### config.mk
export PLATFORM = ihp-sg13g2
export DESIGN_NAME = mul_seq_param
export DESIGN_NICKNAME = d
export VERILOG_FILES = /design/src/rtl/mul_seq_param.sv
export SDC_FILE = /design/constraint.sdc
export NUM_CORES = 1
export LEC_CHECK = 0
export BUFFER_PORTS_ARGS = -buffer_cell sg13g2_buf_2
export CORE_MARGIN = 30
export CORE_UTILIZATION = 55
export CTS_BUF_LIST = sg13g2_buf_4 sg13g2_buf_8
export DETAILED_ROUTE_END_ITERATION = 8
export PLACE_DENSITY = 0.77
export SLEW_MARGIN = 20
export SYNTH_ARGS = -nofsm -noshare
export SYNTH_HDL_FRONTEND = slang
export SYNTH_SLANG_ARGS = --single-unit
### constraint.sdc
create_clock -name clk -period 2.1 [get_ports clk]
set_input_delay 0 -clock clk [delete_from_list [all_inputs] [get_ports clk]]
set_output_delay 0 -clock clk [all_outputs]
set_load 0.05 [all_outputs]
### src/rtl/mul_seq_param.sv
`default_nettype none
// ============================================================================
//  Module   : mul_seq_param
//  Purpose  : Sequential WIDTH x WIDTH multiplier, one partial-product step
//             per clock. Unsigned shift-add or signed radix-2 Booth, chosen
//             per operation. Product is left in the A:Q register pair.
//  Ports    : clk, rst (async, active high)
//             start       - request a multiply (accepted in IDLE or DONE)
//             signed_mode - 0 unsigned, 1 two's complement (sampled w/ start)
//             eX, Y       - multiplicand / multiplier (sampled w/ start)
//             busy        - high while iterating
//             done        - one-cycle pulse, A:Q hold the product
//             A, Q        - high / low half of the product
//             ovf         - product does not fit in WIDTH bits
//                           (only when MUL_SEQ_PARAM_OVF_EN is defined)
//  Options  : `define MUL_SEQ_PARAM_OVF_EN adds the registered ovf output.
//  Revision : 1.0 - initial parametrised release
// ============================================================================
module mul_seq_param #(
    parameter int WIDTH = 8
) (
    input  logic             clk,
    input  logic             rst,
    input  logic             start,
    input  logic             signed_mode,
    input  logic [WIDTH-1:0] eX,
    input  logic [WIDTH-1:0] Y,
    output logic             busy,
    output logic             done,
`ifdef MUL_SEQ_PARAM_OVF_EN
    output logic             ovf,
`endif
    output logic [WIDTH-1:0] A,
    output logic [WIDTH-1:0] Q
);

    localparam int CNT_W = $clog2(WIDTH + 1);

    localparam logic [1:0] c_st_idle = 2'd0;
    localparam logic [1:0] c_st_run  = 2'd1;
    localparam logic [1:0] c_st_done = 2'd2;

    localparam logic [CNT_W-1:0] c_cnt_init = CNT_W'(WIDTH);
    localparam logic [CNT_W-1:0] c_cnt_one  = CNT_W'(1);

    logic [1:0]       r_state;
    logic [1:0]       w_state_nxt;
    logic [CNT_W-1:0] r_cnt;
    logic [WIDTH-1:0] r_m;
    logic [WIDTH-1:0] r_a;
    logic [WIDTH-1:0] r_q;
    logic             r_q1;
    logic             r_mode;

    logic             w_accept;
    logic             w_last;
    logic [WIDTH:0]   w_a_ext;
    logic [WIDTH:0]   w_m_ext;
    logic [WIDTH:0]   w_sum;
    logic [WIDTH-1:0] w_a_step;
    logic [WIDTH-1:0] w_q_step;

    assign w_accept = start && (r_state != c_st_run);
    assign w_last   = (r_cnt == c_cnt_one);

    // ------------------------------------------------------------------------
    // FSM: state register
    // ------------------------------------------------------------------------
    always_ff @(posedge clk or posedge rst) begin
        if (rst) begin
            r_state <= c_st_idle;
        end else begin
            r_state <= w_state_nxt;
        end
    end

    // ------------------------------------------------------------------------
    // FSM: next-state logic
    // ------------------------------------------------------------------------
    always_comb begin
        w_state_nxt = r_state;
        case (r_state)
            c_st_idle: if (start) w_state_nxt = c_st_run;
            c_st_run:  if (w_last) w_state_nxt = c_st_done;
            c_st_done: w_state_nxt = start ? c_st_run : c_st_idle;
            default:   w_state_nxt = c_st_idle;
        endcase
    end

    // ------------------------------------------------------------------------
    // FSM: outputs
    // ------------------------------------------------------------------------
    always_comb begin
        busy = 1'b0;
        done = 1'b0;
        case (r_state)
            c_st_run:  busy = 1'b1;
            c_st_done: done = 1'b1;
            default: ;
        endcase
    end

    // ------------------------------------------------------------------------
    // One partial-product step.
    // The add is done one bit wider than A. In unsigned mode the extra bit is
    // the carry C that the logical shift moves into A[WIDTH-1]. In Booth mode
    // it is the true sign of A +/- M, so the arithmetic shift stays exact
    // even when A - M overflows WIDTH bits (e.g. min*min).
    // ------------------------------------------------------------------------
    always_comb begin
        w_a_ext = r_mode ? {r_a[WIDTH-1], r_a} : {1'b0, r_a};
        w_m_ext = r_mode ? {r_m[WIDTH-1], r_m} : {1'b0, r_m};
        w_sum   = w_a_ext;
        if (!r_mode) begin
            if (r_q[0]) begin
                w_sum = w_a_ext + w_m_ext;
            end
        end else begin
            case ({r_q[0], r_q1})
                2'b10:   w_sum = w_a_ext - w_m_ext;
                2'b01:   w_sum = w_a_ext + w_m_ext;
                default: w_sum = w_a_ext;
            endcase
        end
    end

    assign w_a_step = w_sum[WIDTH:1];
    assign w_q_step = {w_sum[0], r_q[WIDTH-1:1]};

    // ------------------------------------------------------------------------
    // Datapath registers
    // ------------------------------------------------------------------------
    always_ff @(posedge clk or posedge rst) begin
        if (rst) begin
            r_cnt  <= '0;
            r_m    <= '0;
            r_a    <= '0;
            r_q    <= '0;
            r_q1   <= 1'b0;
            r_mode <= 1'b0;
        end else if (w_accept) begin
            r_cnt  <= c_cnt_init;
            r_m    <= eX;
            r_a    <= '0;
            r_q    <= Y;
            r_q1   <= 1'b0;
            r_mode <= signed_mode;
        end else if (r_state == c_st_run) begin
            r_cnt  <= r_cnt - c_cnt_one;
            r_a    <= w_a_step;
            r_q    <= w_q_step;
            r_q1   <= r_q[0];
        end
    end

    assign A = r_a;
    assign Q = r_q;

`ifdef MUL_SEQ_PARAM_OVF_EN
    // ------------------------------------------------------------------------
    // Overflow flag, evaluated on the final step so it lands with done.
    // Signed: the high half must be pure sign extension of the low half.
    // ------------------------------------------------------------------------
    logic r_ovf;
    logic w_ovf_nxt;

    assign w_ovf_nxt = r_mode ? (w_a_step != {WIDTH{w_q_step[WIDTH-1]}})
                              : (w_a_step != '0);

    always_ff @(posedge clk or posedge rst) begin
        if (rst) begin
            r_ovf <= 1'b0;
        end else if (w_accept) begin
            r_ovf <= 1'b0;
        end else if ((r_state == c_st_run) && w_last) begin
            r_ovf <= w_ovf_nxt;
        end
    end

    assign ovf = r_ovf;
`endif

endmodule
`default_nettype wire

==> impl_summary.log, run 1 <==
INFO  metric seq_area = 1570 um^2
INFO  metric grt_antenna_before_repair = 0
INFO  metric drv_fanout = 0
INFO  metric cts.repair_timing.setup_buffer_count = 0
INFO  metric vdd.ir_drop.worst = 0.00906 V
INFO  metric synth_area = 4510 um^2
INFO  metric multi_input_area = 2550 um^2
INFO  metric critPathKind = reg2reg
INFO  metric globalRoute.busiestLayer = Metal2
INFO  metric min_path_cells = 4
INFO  metric layout_worst_path_cycle_share = 81.9%
INFO  metric via_count_of_the_first_global_routing_pass = 2419
INFO  metric critPathCaptureType = register
INFO  metric mostFrequentLayoutCell = o21ai_1
INFO  metric placementRows = 23
INFO  metric reg2reg_slack = 0.38 ns
INFO  metric grt_start_max_net_pins = 9
INFO  metric ys_seq_area_share = 34.7%
INFO  metric ff2ff_path_depth = 7
INFO  metric synth_simple_gate_area_share = 27.0%
INFO  metric most-common-layout-cells = 39 x o21ai_1, 37 x buf_2, 33 x nand2_1, 32 x dfrbpq_1, 26 x buf_1
INFO  metric fp.dieArea = 22700 um^2
INFO  metric yosys.area.top_type = dfrbpq_1
INFO  metric clk_pin_slew = 0.04 ns
INFO  metric cts_repair_resize_count = 0
INFO  metric die_y_extent = 151 um
INFO  metric hold_end = Q[6]
INFO  metric setup_clock_skew_after_layout = 0.00964 ns
INFO  metric combinational_family_with_the_most_area_after_synthesis = simple AND/OR/NAND/NOR gates
INFO  metric design.final.nets = 413
INFO  metric gp_congestion = 0.522
INFO  metric synth_compound_gate_area_share = 19.6%
INFO  metric taps = 0
INFO  metric p_per_area = 772 nW/um^2
INFO  metric hp-start = Y[6]
INFO  metric via_count = 2507
INFO  metric setup-tns-final = 0 ns
INFO  metric drv_cap = 0
INFO  metric drtIter0Drc = 125
INFO  metric share_of_final_layout_standard_cells_stronger_than_drive_strength_1 = 12.3%
INFO  metric worstSkewPairLatency = 0.23 ns
INFO  metric ordered_cell_list_for_the_critical_path = a22oi_1 -> o21ai_1 -> a221oi_1 -> a221oi_1 -> a21oi_1 -> a22oi_1 -> nand4_1
INFO  metric maxSlewHeadroom = 84.2%
INFO  metric metal3_global_route_usage = 10.0%
INFO  metric status = completed
INFO  metric critical_path.max_fanout = 8
INFO  metric xor_and_xnor_area_share_after_synthesis = 3.86%
INFO  metric initial_core_util = 57.5%
INFO  metric hpwlAfterDp = 7270 um
INFO  metric synthesis.nets = 350
INFO  metric yosysTopAreaCellShare = 34.7%
INFO  metric layout.filler_cells = 415
INFO  metric worstReg2RegEnd = A[7]
INFO  metric gr-usage-all-layers = 5.87%
INFO  metric clock-sinks = 32
INFO  metric wire_length_of_the_first_global_routing_pass = 14700 um
INFO  metric preCtsSetupSlack = 0.447 ns
INFO  metric ys_ff_latch = 32
INFO  metric timing_worst_slew_pin_value = 0.395 ns
INFO  metric post_synthesis_cell_type_count = 30
INFO  metric numPortBuffers = 37
INFO  metric timing_hold_violations_final = 0
INFO  metric rsz0062_at_grt = false
INFO  metric clockBufferDepth = 2
INFO  metric critPathRequiredTime = 2.18 ns
INFO  metric cts_root_buf = buf_4
INFO  metric vias_per_cell = 6.41
INFO  metric setup.worst_path.start_class = register
INFO  metric diodes = 0
INFO  metric overflow = 0
INFO  metric post_synth_main_area_contributors = dfrbpq_1 35%, o21ai_1 7.8%, mux2_1 6.0%
INFO  metric width_of_the_chip = 151 um
INFO  metric core-area = 7850 um^2
INFO  metric synthesis.instances = 330
INFO  metric reg2reg_from = r_m[1]
INFO  metric fmax = 582 MHz
INFO  metric leakagePower = 204 nW
INFO  metric slowest_stage_cell_cp = a221oi_1
INFO  metric final_period_minus_worst_setup_slack = 1.72 ns
INFO  metric finalSetupViolations = 0
INFO  metric hold_buf_cts = 9
INFO  metric drt-wirelength-per-cell = 24.3 um
INFO  metric synth.mux.area_fraction = 6.03%
INFO  metric dr.pass1.iters = 4
INFO  metric htreeDepth = 3
INFO  metric area_growth = 11.6%
INFO  metric crit_path_max_incr_delay = 0.41 ns
INFO  metric final.setup.worst_slack = 0.381 ns
INFO  metric worst-endpoint-arrival = 1.80 ns
INFO  metric drt_drc_violations_left = 0
INFO  metric syn_avg_cell_area = 13.7 um^2
INFO  metric metal2_usage = 13.9%
INFO  metric number_of_buffers_created_by_cts = 9
INFO  metric routed_wl = 9520 um
INFO  metric grt_util_metal4 = 0%
INFO  metric boundary_pin_count = 38
INFO  metric drt.antenna.violating_nets = 0
INFO  metric total_power = 3.89 mW
INFO  metric worst_hold_path_type = in2reg
INFO  metric cts_tree = done
INFO  metric yosysWarnings = 1
INFO  metric finalMaxSlewViolations = 0
## routing by layer
layer / wire length (um) / vias up
Metal5: 1 / -
Metal1: - / 1294
Metal3: 4530 / 71
Metal2: 4670 / 1140
Metal4: 309 / 2
## cells in the mapped netlist
cell type  number
or3_1           3
buf_4           4
a22oi_1        14
or2_2           1
and2_1         13
a21o_1          5
inv_2           1
nand2b_1       22
nor3_1         10
buf_16          1
nand4_1         5
buf_1          10
nor4_1          4
nand2_1        33
dfrbpq_1       32
a221oi_1        6
mux2_1         15
o21ai_1        39
or2_1           2
nor2b_1         9
buf_2           1
buf_8           4
nand3b_1        2
nand3_1        14
nor2_1         22
a21oi_1        25
xnor2_1         8
and3_1          1
inv_1          20
xor2_1          4
## worst max-delay path: cells and delay by family, from the launching register on
family	cells	cell delay [ns]
compound gates	6	1.17
simple gates	1	0.13
flops	1	0.28
## power breakdown
| group | internal, mW | switching [mW] |
|---|---|---|
| sequential | 1.23 | 0.212 |
| clock | 0.156 | 0.150 |
| combinational | 0.849 | 1.29 |
| total | 2.24 | 1.65 |
## flip-flops by register name, indices dropped and copies added, names as in the netlist
name,count
Q,8
A,8
r_mode,1
r_q1,1
r_m,8
r_state,2
r_cnt,4
## cell families (layout without fill, tap and decap cells)
group | Yosys count | after routing
and+or+nand+nor | 141 | 141
AOI/OAI and AO/OA | 89 | 89
buffers and inverters | 41 | 102
DFF | 32 | 32
muxes | 15 | 15
xor gates and xnor gates | 12 | 12
## metrics by stage
step | utilization, % | std cells | hold slack (ns) | instance area [um^2]
6_report | 64.2 | 391 | 0.0268 | 5030
5_1_grt | 64.2 | 391 | 0.0168 | 5030
4_1_cts | 64.2 | 391 | 0.00615 | 5030
3_5_place_dp | 60.6 | 373 | 0.193 | 4760
3_3_place_gp | 60.6 | 373 | 0.192 | 4760
2_1_floorplan | - | 330 | 0.131 | 4510
## how the worst max path moves through the flow
stage,start,end,cells past startpoint
floorplan,A[1],A[6],8
global placement,r_m[1],A[6],7
detailed placement,r_m[1],A[7],7
CTS,r_m[1],A[7],7
global route,r_m[1],A[7],7
finish,r_m[1],A[7],7
## cell type report
cell class,instances,area share [%]
Clock buffer,9,2.59
Inverter,21,2.31
Multi-Input combinational cell,257,50.6
Sequential cell,32,31.1
Timing Repair Buffer,72,13.3
Power figures use the tool's default switching activity.
==> inputs of run 2 (changes only) <==
==> constraint.sdc (replaced) <==
create_clock -name clk -period 1.6 [get_ports clk]
set_input_delay 0 -clock clk [delete_from_list [all_inputs] [get_ports clk]]
set_output_delay 0 -clock clk [all_outputs]
set_load 0.05 [all_outputs]
==> run 2 against run 1 <==
  * Worst hold slack worse by 0.0017 ns
  * Die area unchanged
  * Clock skew down 0.0029 ns
  * Cell area up 2.2%
  * Critical endpoint is now A[3]
  * Largest cell class unchanged
  * Largest power group unchanged
==> impl_summary.log, run 2 (synthesis gave the netlist of run 1 again) <==
INFO  metric status = completed
INFO  metric critical_path.startpoint = r_m[2]
INFO  metric crit_path_max_incr_delay = 0.22 ns
INFO  metric die_y_extent = 151 um
INFO  metric drv_fanout = 0
INFO  metric cts_root_buf = buf_4
INFO  metric worst-endpoint-arrival = 1.61 ns
INFO  metric drt_drc_violations_left = 0
INFO  metric share_of_final_layout_standard_cells_stronger_than_drive_strength_1 = 12.1%
INFO  metric setup.worst_path.start_class = register
INFO  metric taps = 0
INFO  metric vdd.ir_drop.worst = 0.00822 V
INFO  metric number_of_buffers_created_by_cts = 9
INFO  metric setup-tns-final = 0 ns
INFO  metric timing_hold_violations_final = 0
INFO  metric critPathRequiredTime = 1.70 ns
INFO  metric critPathCaptureType = register
INFO  metric setup_clock_skew_after_layout = 0.00678 ns
INFO  metric fmax = 661 MHz
INFO  metric mostFrequentLayoutCell = buf_1
INFO  metric final_cell_area = 5150 um^2
INFO  metric placementRows = 23
INFO  metric worst_hold_path_type = in2reg
INFO  metric diodes = 0
INFO  metric area_growth = 14.0%
INFO  metric layout_worst_path_cycle_share = 94.6%
INFO  metric post_layout_nonfiller_instances = 406
INFO  metric critical_path.max_fanout = 6
INFO  metric clk_pin_slew = 0.04 ns
INFO  metric finalSetupViolations = 0
INFO  metric finalMaxSlewViolations = 0
INFO  metric most-common-layout-cells = 40 x buf_1, 39 x o21ai_1, 38 x buf_2, 33 x nand2_1, 32 x dfrbpq_1
INFO  metric reg2reg_slack = 0.09 ns
INFO  metric hpwlAfterDp = 7930 um
INFO  metric fp.dieArea = 22700 um^2
INFO  metric drtIter0Drc = 187
INFO  metric clock-sinks = 32
INFO  metric via_count = 2576
INFO  metric wire_length_of_the_first_global_routing_pass = 15600 um
INFO  metric reg2reg_from = r_m[2]
INFO  metric gr-usage-all-layers = 6.15%
INFO  metric cts_tree = done
INFO  metric final_period_minus_worst_setup_slack = 1.51 ns
INFO  metric core-area = 7850 um^2
INFO  metric p_per_area = 1020 nW/um^2
INFO  metric overflow = 0
INFO  metric width_of_the_chip = 151 um
INFO  metric fin_hold_ws = 0.0251 ns
INFO  metric design.final.nets = 428
INFO  metric gp_congestion = 0.525
INFO  metric drv_cap = 0
INFO  metric grt_start_max_net_pins = 9
INFO  metric timing_worst_slew_pin_value = 0.390 ns
INFO  metric layout.filler_cells = 431
INFO  metric critPathKind = reg2reg
INFO  metric placed_cells_incl_taps = 384
INFO  metric dpl_cell_area = 4840 um^2
INFO  metric drt-wirelength-per-cell = 24.7 um
INFO  metric boundary_pin_count = 38
INFO  metric via_count_of_the_first_global_routing_pass = 2520
INFO  metric htreeDepth = 3
INFO  metric vias_per_cell = 6.34
INFO  metric hp-start = Y[5]
INFO  metric clockBufferDepth = 2
INFO  metric drt.antenna.violating_nets = 0
INFO  metric slowest_stage_cell_cp = dfrbpq_1
INFO  metric numPortBuffers = 37
INFO  metric worstSkewPairLatency = 0.23 ns
INFO  metric maxSlewHeadroom = 84.5%
INFO  metric grt_antenna_before_repair = 0
INFO  metric routed_wl = 10000 um
INFO  metric leakagePower = 194 nW
INFO  metric cts_repair_resize_count = 0
INFO  metric ordered_cell_list_for_the_critical_path = buf_1 -> nand2b_1 -> o21ai_1 -> a22oi_1 -> buf_1 -> xnor2_1 -> a22oi_1 -> nand2b_1 -> nand4_1
INFO  metric initial_core_util = 57.5%
INFO  metric dr.pass1.iters = 4
[run 2: cell types whose count changed in the layout (fill, tap and decap cells not counted), sizes merged]
| cell | change |
|---|---|
| buf | +15 |
[run 2: timing repair]
| action | CTS | global route |
|---|---|---|
| setup endpoints to repair | 0 | 4 |
| setup buffers | 0 | 4 |
| hold endpoints to repair | 9 | 0 |
| hold buffers | 9 | 0 |
[run 2: metal layers]
metal	vias up	part of all wire, %	wire length [um]	global-route usage, %
Metal1	1322	-	-	-
Metal2	1184	50	5070	15.2
Metal3	70	47	4710	10.0
Metal4	0	2.7	272	0.0206
Metal5	-	0	0	0
[run 2: cell type report]
cell class                      count  area [um^2]  area share [%]
Sequential cell                    32         1570            30.5
Multi-Input combinational cell    257         2550            49.5
Inverter                           21          116            2.26
Clock buffer                        9          131            2.54
Timing Repair Buffer               87          782            15.2
[run 2: metrics by stage]
stage               setup WS [ns]  utilization (%)  power, mW
floorplan                0.000100                -       4.17
global placement            0.154             61.7       4.67
detailed placement         0.0905             61.7       4.74
CTS                        0.0802             65.2       5.17
global route             -0.00163             65.6       5.57
finish                     0.0868             65.6       5.23
[run 2: final timing paths]
path	end	cells after the start
worst max-delay path	A[3]	9
worst max register to register	A[3]	9
worst min-delay path	Q[5]	4
min in group asynchronous	r_mode	2
worst min register to register	Q[2]	2
max in group asynchronous	r_m[7]	3
[run 2: report_power, final]
group	total, mW	internal [mW]	switching, mW
Sequential	1.89	1.62	0.271
Combinational	2.94	1.18	1.76
Clock	0.401	0.205	0.196
Total	5.23	3.01	2.22
[run 2: worst max-delay path: cells and delay by family, from the launching register on]
| kind | cells | cell delay (ns) |
|---|---|---|
| flip-flops | 1 | 0.22 |
| buffers and inverters | 2 | 0.28 |
| AND/OR/NAND/NOR | 3 | 0.35 |
| XOR/XNOR | 1 | 0.11 |
| AO/OA/AOI/OAI | 3 | 0.44 |
==> inputs of run 3 (changes only) <==
==> constraint.sdc (replaced) <==
create_clock -name clk -period 1.6 [get_ports clk]
set_input_delay 0.16 -clock clk [delete_from_list [all_inputs] [get_ports clk]]
set_output_delay 0.16 -clock clk [all_outputs]
set_load 0.05 [all_outputs]
==> run 3 against run 2 <==
  * Clock power barely moved
  * Combinational power down 3%
  * Via count fell by 4.4%
  * Total power down 2.1%
  * Clock-buffer cell count unchanged
  * Critical path depth is 1 lower
  * Final cell count decreased by 3.2%
  * Register-to-register slack about the same
  * Clock skew grew 0.0028 ns
  * Wire length decreased by 7.3%
  * Critical path type unchanged
  * Setup slack lost 0.0037 ns
==> impl_summary.log, run 3 (synthesis gave the netlist of run 1 again) <==
INFO  metric diodes = 0
INFO  metric grt_antenna_before_repair = 0
INFO  metric power_switching_share = 42.0%
INFO  metric hold_buf_cts = 0
INFO  metric fin_hold_ws = 0.117 ns
INFO  metric htreeDepth = 3
INFO  metric p_per_area = 1030 nW/um^2
INFO  metric drt.antenna.violating_nets = 0
INFO  metric final_period_minus_worst_setup_slack = 1.52 ns
INFO  metric intPower = 2.97 mW
INFO  metric finalMaxSlewViolations = 0
INFO  metric timing_worst_slew_pin_value = 0.369 ns
INFO  metric finalSetupViolations = 0
INFO  metric crit_path_max_incr_delay = 0.21 ns
INFO  metric final.setup.worst_slack = 0.0830 ns
INFO  metric fp.dieArea = 22700 um^2
INFO  metric worst-endpoint-arrival = 1.63 ns
INFO  metric cts_tree = done
INFO  metric clock-sinks = 32
INFO  metric metal2_usage = 13.3%
INFO  metric dr.pass1.iters = 4
INFO  metric drtIter0Drc = 137
INFO  metric hpwlAfterDp = 7340 um
INFO  metric post_layout_nonfiller_instances = 393
INFO  metric setup_clock_skew_after_layout = 0.00957 ns
INFO  metric worstSkewPairLatency = 0.23 ns
INFO  metric slowest_stage_cell_cp = dfrbpq_1
INFO  metric critical_path.max_fanout = 7
INFO  metric setup.worst_path.start_class = register
INFO  metric vdd.ir_drop.worst = 0.0119 V
INFO  metric design.final.nets = 415
INFO  metric total_power = 5.13 mW
INFO  metric gp_congestion = 0.525
INFO  metric power.switching = 2.15 mW
INFO  metric power.sequential.fraction = 36.6%
INFO  metric most-common-layout-cells = 39 x o21ai_1, 38 x buf_2, 36 x buf_1, 33 x nand2_1, 32 x dfrbpq_1
INFO  metric drt_drc_violations_left = 0
INFO  metric clk_pin_slew = 0.04 ns
INFO  metric clk_pwr_share = 7.8%
INFO  metric rsz0062_at_grt = false
INFO  metric grt_start_max_net_pins = 9
INFO  metric power.share.combinational = 55.5%
INFO  metric preCtsSetupSlack = 0.0347 ns
INFO  metric via_count_of_the_first_global_routing_pass = 2388
INFO  metric critPathCaptureType = register
INFO  metric worst_hold_path_type = in2reg
INFO  metric via_count = 2463
INFO  metric area_growth = 10.2%
INFO  metric status = completed
INFO  metric crit_path_frequent_cell = o21ai_1
INFO  metric setup-tns-final = 0 ns
INFO  metric reg2reg_slack = 0.08 ns
INFO  metric placed_cells_incl_taps = 383
INFO  metric vias_per_cell = 6.27
INFO  metric leakagePower = 205 nW
INFO  metric critPathRequiredTime = 1.71 ns
INFO  metric drv_cap = 0
INFO  metric fmax = 659 MHz
INFO  metric boundary_pin_count = 38
INFO  metric core-area = 7850 um^2
INFO  metric mostFrequentLayoutCell = o21ai_1
INFO  metric drv_fanout = 0
INFO  metric wire_length_of_the_first_global_routing_pass = 14200 um
INFO  metric initial_core_util = 57.5%
INFO  metric globalRoute.busiestLayer = Metal2
INFO  metric number_of_buffers_created_by_cts = 9
INFO  metric cts_root_buf = buf_4
INFO  metric grt_util_metal4 = 0%
INFO  metric width_of_the_chip = 151 um
INFO  metric routed_wl = 9320 um
INFO  metric overflow = 0
INFO  metric share_of_final_layout_standard_cells_stronger_than_drive_strength_1 = 12.7%
INFO  metric taps = 0
INFO  metric gr-usage-all-layers = 5.70%
INFO  metric layout_worst_path_cycle_share = 94.8%
INFO  metric die_y_extent = 151 um
INFO  metric ordered_cell_list_for_the_critical_path = buf_1 -> nand2b_1 -> o21ai_1 -> a22oi_1 -> or2_1 -> nor2b_1 -> a221oi_1 -> o21ai_1
INFO  metric clockBufferDepth = 2
INFO  metric placementRows = 23
INFO  metric critPathKind = reg2reg
INFO  metric numPortBuffers = 37
INFO  metric metal3_global_route_usage = 9.91%
INFO  metric timing_hold_violations_final = 0
INFO  metric drt-wirelength-per-cell = 23.7 um
INFO  metric maxSlewHeadroom = 85.3%
## run 3: changes by cell type in the layout (fill, tap and decap cells not counted)
cell / delta
inv_1: -1
dlygate4sd3_1: -9
buf_1: -4
inv_2: +1
## run 3: area by class of cell
type | count | area, um^2
fill | 425 | 2870
multi-input combinational | 257 | 2550
sequential | 32 | 1570
timing repair buffer | 74 | 606
clock buffer | 9 | 131
inverter | 21 | 118
## run 3: worst paths after layout
check,endpoint,startpoint,cells past startpoint
worst max register to register,A[5],r_m[2],8
min in group asynchronous,r_cnt[1],rst,2
worst max-delay path,A[5],r_m[2],8
max in group asynchronous,r_m[2],rst,3
worst min register to register,Q[2],Q[3],2
worst min-delay path,r_m[6],eX[6],2
## run 3: through the flow
stage          util (%)  area [um^2]
2_1_floorplan         -         4510
3_3_place_gp       61.6         4830
3_5_place_dp       61.6         4830
4_1_cts            63.2         4960
5_1_grt            63.4         4970
6_report           63.4         4970
## run 3: critical path, delay by kind of cell, from the launching register on
kind            cells  cell delay, ns
compound gates      4            0.63
buf+inv             1            0.15
simple gates        3            0.40
flops               1            0.21
## run 3: power by group through the flow
stage	Combinational [mW]	Clock, mW	Sequential, mW
floorplan	2.07	0	2.10
finish	2.85	0.401	1.88
global placement	2.77	0	1.88
global route	3.12	0.445	1.91
detailed placement	2.81	0	1.89
CTS	2.82	0.410	1.88
## run 3: layer usage
| metal | vias to the layer above | share of wire [%] | routed length [um] |
|---|---|---|---|
| Metal4 | 2 | 4.5 | 423 |
| Metal3 | 71 | 48 | 4450 |
| Metal1 | 1293 | - | - |
| Metal2 | 1097 | 47 | 4400 |
| Metal5 | - | 0.47 | 44 |
## run 3: what timing repair did
item,4_1_cts,5_1_grt
setup buffers,0,1
setup endpoints to repair,0,3
gates resized for setup,0,1
